**config.mk**
```make
export PLATFORM = ihp-sg13g2
export DESIGN_NAME = dispatch_rst_ctrl
export DESIGN_NICKNAME = d
export VERILOG_FILES = /design/src/rtl/dispatch_rst_ctrl_pkg.sv /design/src/rtl/dispatch_rst_ctrl_rst_table.sv /design/src/rtl/dispatch_rst_ctrl.sv
export SDC_FILE = /design/constraint.sdc
export NUM_CORES = 1
export LEC_CHECK = 0
export BUFFER_PORTS_ARGS = -buffer_cell sg13g2_buf_2
export CAP_MARGIN = 20
export CORE_UTILIZATION = 25
export CTS_CLUSTER_DIAMETER = 200
export DETAILED_ROUTE_END_ITERATION = 7
export MAX_ROUTING_LAYER = Metal4
export PLACE_DENSITY = 0.37
export SYNTH_ARGS = -nofsm -noshare
export SYNTH_HDL_FRONTEND = slang
export SYNTH_SLANG_ARGS = --single-unit
```
**constraint.sdc**
```tcl
create_clock -name i_clk -period 2 [get_ports i_clk]
set_input_delay 0.4 -clock i_clk [delete_from_list [all_inputs] [get_ports i_clk]]
set_output_delay 0.4 -clock i_clk [all_outputs]
set_load 0.03 [all_outputs]
```
**src/rtl/dispatch_rst_ctrl_pkg.sv**
```systemverilog
// Shared types for the dispatch / register-status-table block.
// FU indices, RST entry layout, dispatch FSM states and tag helpers.
package dispatch_rst_ctrl_pkg;

    localparam int NREGS = 32;
    localparam int NFU   = 5;
    localparam int TAGW  = 3;
    localparam int RW    = 5;
    localparam int FUW   = 3;

    typedef enum logic [FUW-1:0] {
        FU_ALU    = 3'd0,
        FU_LDST   = 3'd1,
        FU_BRANCH = 3'd2,
        FU_MATRIX = 3'd3,
        FU_GEMM   = 3'd4
    } fu_idx_e;

    typedef struct packed {
        logic           busy;
        logic [FUW-1:0] fu;
        logic           spec;
    } rst_entry_t;

    typedef enum logic [1:0] {
        ST_NORMAL,
        ST_SPEC,
        ST_FLUSH,
        ST_HALTED
    } disp_state_e;

    localparam logic [TAGW-1:0] TAG_READY = '0;

    function automatic logic [NFU-1:0] fu_onehot(input logic [FUW-1:0] fu);
        return NFU'(1) << fu;
    endfunction

    // Tag k+1 names the producing FU; a same-cycle writeback makes it ready.
    function automatic logic [TAGW-1:0] rst_tag(input rst_entry_t e,
                                                input logic bypass);
        return (e.busy && !bypass) ? TAGW'(e.fu) + TAGW'(1) : TAG_READY;
    endfunction

endpackage

```
**src/rtl/dispatch_rst_ctrl_rst_table.sv**
```systemverilog
// Register result status table: two tag read ports with writeback
// bypass, one dispatch set port, writeback clear and spec squash/commit.
module dispatch_rst_ctrl_rst_table
    import dispatch_rst_ctrl_pkg::*;
(
    input  logic            i_clk,
    input  logic            i_rst,
    input  logic [RW-1:0]   i_rs1,
    input  logic [RW-1:0]   i_rs2,
    input  logic [RW-1:0]   i_chk_rd,
    input  logic            i_set_en,
    input  logic [RW-1:0]   i_set_rd,
    input  logic [FUW-1:0]  i_set_fu,
    input  logic            i_set_spec,
    input  logic            i_wb_valid,
    input  logic [FUW-1:0]  i_wb_fu,
    input  logic [RW-1:0]   i_wb_rd,
    input  logic            i_squash,
    input  logic            i_commit,
    output logic [TAGW-1:0] o_t1,
    output logic [TAGW-1:0] o_t2,
    output logic            o_rd_busy,
    output logic            o_any_busy
);

    rst_entry_t r_tab [NREGS];
    rst_entry_t w_nxt [NREGS];
    rst_entry_t w_e1;
    rst_entry_t w_e2;

    always_comb begin
        for (int i = 0; i < NREGS; i++) begin
            w_nxt[i] = r_tab[i];
            if (i_wb_valid && i_wb_rd == RW'(i) && r_tab[i].fu == i_wb_fu)
                w_nxt[i] = '0;
            if (i_squash && w_nxt[i].spec)
                w_nxt[i] = '0;
            if (i_commit)
                w_nxt[i].spec = 1'b0;
            // Dispatch set overrides the clears on the same register.
            if (i_set_en && i != 0 && i_set_rd == RW'(i))
                w_nxt[i] = '{busy: 1'b1, fu: i_set_fu, spec: i_set_spec};
        end
    end

    always_ff @(posedge i_clk) begin
        if (i_rst) begin
            for (int i = 0; i < NREGS; i++)
                r_tab[i] <= '0;
        end else begin
            r_tab <= w_nxt;
        end
    end

    always_comb begin
        w_e1 = r_tab[i_rs1];
        w_e2 = r_tab[i_rs2];
        o_t1 = rst_tag(w_e1, i_wb_valid && i_wb_rd == i_rs1
                             && i_wb_fu == w_e1.fu);
        o_t2 = rst_tag(w_e2, i_wb_valid && i_wb_rd == i_rs2
                             && i_wb_fu == w_e2.fu);
        o_rd_busy = r_tab[i_chk_rd].busy;
        o_any_busy = 1'b0;
        for (int i = 0; i < NREGS; i++)
            o_any_busy = o_any_busy | r_tab[i].busy;
    end

endmodule

```
**src/rtl/dispatch_rst_ctrl.sv**
```systemverilog
// Dispatch producer: hazard/occupancy stall, FUST row enables, operand
// tags, one-branch speculation window with squash, and HALT quiesce.
module dispatch_rst_ctrl
    import dispatch_rst_ctrl_pkg::*;
(
    input  logic            i_clk,
    input  logic            i_rst,
    input  logic            i_in_valid,
    input  logic [FUW-1:0]  i_in_fu,
    input  logic [RW-1:0]   i_in_rd,
    input  logic [RW-1:0]   i_in_rs1,
    input  logic [RW-1:0]   i_in_rs2,
    input  logic            i_in_wen,
    input  logic            i_in_halt,
    output logic            o_in_ready,
    input  logic [NFU-1:0]  i_fust_busy,
    input  logic            i_wb_valid,
    input  logic [FUW-1:0]  i_wb_fu,
    input  logic [RW-1:0]   i_wb_rd,
    input  logic            i_branch_resolved,
    input  logic            i_branch_miss,
    input  logic            i_freeze,
    output logic [NFU-1:0]  o_fust_en,
    output logic [FUW-1:0]  o_fu_t,
    output logic [TAGW-1:0] o_t1,
    output logic [TAGW-1:0] o_t2,
    output logic            o_halt
);

    disp_state_e     r_state;
    logic            r_halt;
    logic [TAGW-1:0] w_t1;
    logic [TAGW-1:0] w_t2;
    logic            w_rd_busy;
    logic            w_any_busy;
    logic            w_stall;
    logic            w_acc;
    logic            w_resolve;
    logic            w_squash;
    logic            w_commit;
    logic            w_set_en;
    logic            w_set_spec;

    always_comb begin
        w_stall = i_freeze
                | (|(i_fust_busy & fu_onehot(i_in_fu)))
                | (i_in_wen & w_rd_busy)
                | (r_state == ST_FLUSH)
                | (r_state == ST_HALTED)
                | (r_state == ST_SPEC && i_in_fu == FU_BRANCH);
        o_in_ready = !i_rst && !w_stall;
        w_acc = i_in_valid && o_in_ready;
        w_resolve = (r_state == ST_SPEC) && i_branch_resolved;
        w_squash = w_resolve && i_branch_miss;
        w_commit = w_resolve && !i_branch_miss;
        // A dispatch racing its own branch's mispredict is wrong-path.
        w_set_en = w_acc && i_in_wen && (i_in_rd != '0) && !w_squash;
        w_set_spec = (r_state == ST_SPEC) && !w_resolve;
        o_fust_en = w_acc ? fu_onehot(i_in_fu) : '0;
        o_fu_t = w_acc ? i_in_fu : '0;
        o_t1 = w_acc ? w_t1 : TAG_READY;
        o_t2 = w_acc ? w_t2 : TAG_READY;
        o_halt = r_halt;
    end

    dispatch_rst_ctrl_rst_table u_rst (
        .i_clk      (i_clk),
        .i_rst      (i_rst),
        .i_rs1      (i_in_rs1),
        .i_rs2      (i_in_rs2),
        .i_chk_rd   (i_in_rd),
        .i_set_en   (w_set_en),
        .i_set_rd   (i_in_rd),
        .i_set_fu   (i_in_fu),
        .i_set_spec (w_set_spec),
        .i_wb_valid (i_wb_valid),
        .i_wb_fu    (i_wb_fu),
        .i_wb_rd    (i_wb_rd),
        .i_squash   (w_squash),
        .i_commit   (w_commit),
        .o_t1       (w_t1),
        .o_t2       (w_t2),
        .o_rd_busy  (w_rd_busy),
        .o_any_busy (w_any_busy)
    );

    always_ff @(posedge i_clk) begin
        if (i_rst) begin
            r_state <= ST_NORMAL;
            r_halt <= 1'b0;
        end else begin
            r_halt <= (r_state == ST_HALTED) && !w_any_busy
                      && (i_fust_busy == '0);
            case (r_state)
                ST_NORMAL: begin
                    if (w_acc && i_in_halt)
                        r_state <= ST_HALTED;
                    else if (w_acc && i_in_fu == FU_BRANCH)
                        r_state <= ST_SPEC;
                end
                ST_SPEC: begin
                    if (w_acc && i_in_halt)
                        r_state <= ST_HALTED;
                    else if (w_squash)
                        r_state <= ST_FLUSH;
                    else if (w_commit)
                        r_state <= ST_NORMAL;
                end
                ST_FLUSH: r_state <= ST_NORMAL;
                default:  r_state <= r_state;
            endcase
        end
    end

endmodule

```
==> impl_metrics.ini <==
[run_status]
status = finished with violations
violations = max-fanout violations, negative setup slack

[setup_path]
rr_worst_depth = 11
timing.rr.start = u_rst.r_tab[84]$_SDFFE_PP0P_
worst-r2r-setup-slack_ns = 0.30
critPathCaptureType = primary output
crit_required_ns = 1.60
cp-start-kind = input pin
r2r_end = u_rst.r_tab[68]$_SDFFE_PP0P_
crit_type = input pin to primary output
path_max_fanout = 8
crit_path_start = i_in_rs1[0]
worstPathArrival_ns = 1.90
endpoint = o_t1[2]

[pwr]
vdd_drop_max_mv = 9.33
p_leak_nw = 3490
power.density_nw_per_um2 = 356

[floorplanning]
dieArea_um2 = 104000
nWellTaps = 0
start_util_pct = 25.4
rows = 75
die_y_um = 323
core-area_um2 = 81500
io_pins = 56
die_w_um = 323

[sta]
whs_ns = 0.288
finClkSkew_ns = 0.00662
grt_setup_unrepaired = true
setup_viol_count_final = 14
tightest_slew_ns = 0.479
drv_fanout = 1
slew_headroom_pct = 80.9
hold_viol = 0
maxSlewViolCount = 0
finalWorstSetupSlack_ns = -0.298
fin_crit_sh_pct = 115
min_period_ns = 2.30
fmax_mhz = 435
finalSetupTns_ns = -2.86

[grt]
grt_pass1_wl_um = 97000
antenna_found_initial = 0
grt_pass1_vias = 11677
grtUsageTotal_pct = 12.0
grt_max_degree = 17
grt_overflow_total = 0

[placement]
placed_area_um2 = 25300
dpl.cell_count = 1739
gp_congestion = 0.635
port_buffers = 55
dpl.hpwl_um = 56900

[final_layout]
final_common_cell = buf_1
design_area_um2 = 28300
final_cell_mix = buf_1, tiehi, dfrbpq_1
drive_above_1_share_pct = 16.8
fin_nets = 1843
syn_to_final_growth_pct = 36.4
diodes = 0
finalNonFillerCells = 1803

[logic_synthesis]
yosysTopAreaCell = dfrbpq_1
synth_area_um2 = 20700
yosysWarnings = 1
syn_inst = 1227
postSynthAreaPerCell_um2 = 16.9
synth_cell_types = 38
synth_area_leaders = dfrbpq_1, mux4_1, mux2_1, xnor2_1, nand3_1
synth_flop_cell = dfrbpq_1
synth_top_area_share_pct = 37.4
synth-seq-cells = 158
seq_area_frac_synth_pct = 37.4

[drt]
drtAntennaViolNets = 0
drt-initial-drc-count = 607
drc = 0
vias = 10974
vias_per_cell = 6.09
drtPass1Iterations = 5
routed_wl_um = 68800
wl_per_cell_um = 38.2

[clocking]
cts.clk_slew.worst_paths_ns = 0.02
clk_latency_ns = 0.31
clock-sinks = 158
root_buffer = buf_16
numCtsBuffers = 49
cts_tree = done
clock_path_buffers = 3
htree_num_levels = 5

[hold_path]
hold_class = register to register

[job]
maxCapViolCount = 0
cells by family after synthesis:
logic type      synth area share [%]
xor+xnor                        7.92
buf+inv                         6.59
flops                           37.4
compound gates                  7.87
mux                             18.4
simple gates                    21.8
other cells                   0.0350
per-layer routing:
layer | wire length (um) | global-route usage, % | part of all wire [%] | vias up
Metal1 | - | - | - | 5561
Metal5 | 0 | - | 0 | -
Metal3 | 33400 | 15.3 | 48 | 208
Metal4 | 1830 | 0.110 | 2.7 | 0
Metal2 | 33600 | 19.8 | 49 | 5205
area by class of cell:
class                   count  area [um2]
clock buffers              49        2220
repair buffers            480        5240
tie cells                 158        1150
inverters                  30         165
flip-flops and latches    158        7750
multi-input cells         926       11700
clock inverters             2        10.9
fillers                  5362       53300
registers in the layout, summed over array words and instances (netlist names):
| name | cells |
|---|---|
| r_state | 2 |
| o_halt | 1 |
| u_rst.r_tab | 155 |
timing repair:
action | CTS | global route
setup buffers | 11 | 2
pin swaps | 16 | 11
endpoints found under the setup margin | 14 | 17
hold buffers | 0 | 0
resized for setup | 84 | 6
worst max-delay path, cell delays in order:
cell,delay [ns]
buf_16,0.07
buf_8,0.07
mux4_1,0.20
a221oi_1,0.10
nor4_2,0.19
nand3_1,0.22
buf_2,0.14
xnor2_1,0.10
nor4_2,0.14
buf_2,0.13
nor3_2,0.05
buf_8,0.08
Yosys cell counts, types with 31 or more instances:
cell / n
xor2_1: 43
xnor2_1: 70
nor4_1: 31
nor3_1: 33
nand3_1: 80
nand2_1: 81
nor2_1: 56
a21oi_1: 68
nand4_1: 42
and2_1: 53
mux2_1: 105
dfrbpq_1: 158
buf_1: 56
o21ai_1: 79
mux4_1: 50
where the power goes:
group / switching [mW] / internal (mW) / total, mW
registers: 0.00193 / 4.29 / 4.29
clock network: 1.39 / 3.55 / 4.94
logic: 0.429 / 0.400 / 0.829
total: 1.82 / 8.24 / 10.1
worst min-delay path by stage:
stage	slack (ns)	cells after the start	start	end
2_1_floorplan	0.27	2	u_rst.r_tab[25]$_SDFF_PP0_	u_rst.r_tab[25]$_SDFF_PP0_
3_3_place_gp	0.28	2	u_rst.r_tab[10]$_SDFF_PP0_	u_rst.r_tab[10]$_SDFF_PP0_
3_5_place_dp	0.28	2	u_rst.r_tab[30]$_SDFF_PP0_	u_rst.r_tab[30]$_SDFF_PP0_
4_1_cts	0.25	4	i_fust_busy[3]	o_halt$_SDFF_PP0_
5_1_grt	0.26	4	i_fust_busy[3]	o_halt$_SDFF_PP0_
6_report	0.29	2	u_rst.r_tab[25]$_SDFF_PP0_	u_rst.r_tab[25]$_SDFF_PP0_
stage by stage:
stage	total power, mW	utilization, %	setup slack (ns)
2_1_floorplan	4.80	-	-0.0624
3_3_place_gp	5.09	31.0	-0.550
3_5_place_dp	5.09	31.0	-0.534
5_1_grt	10.3	34.7	-0.375
6_report	10.1	34.7	-0.298
4_1_cts	10.1	34.6	-0.293
(Power assumes the default switching activity.)
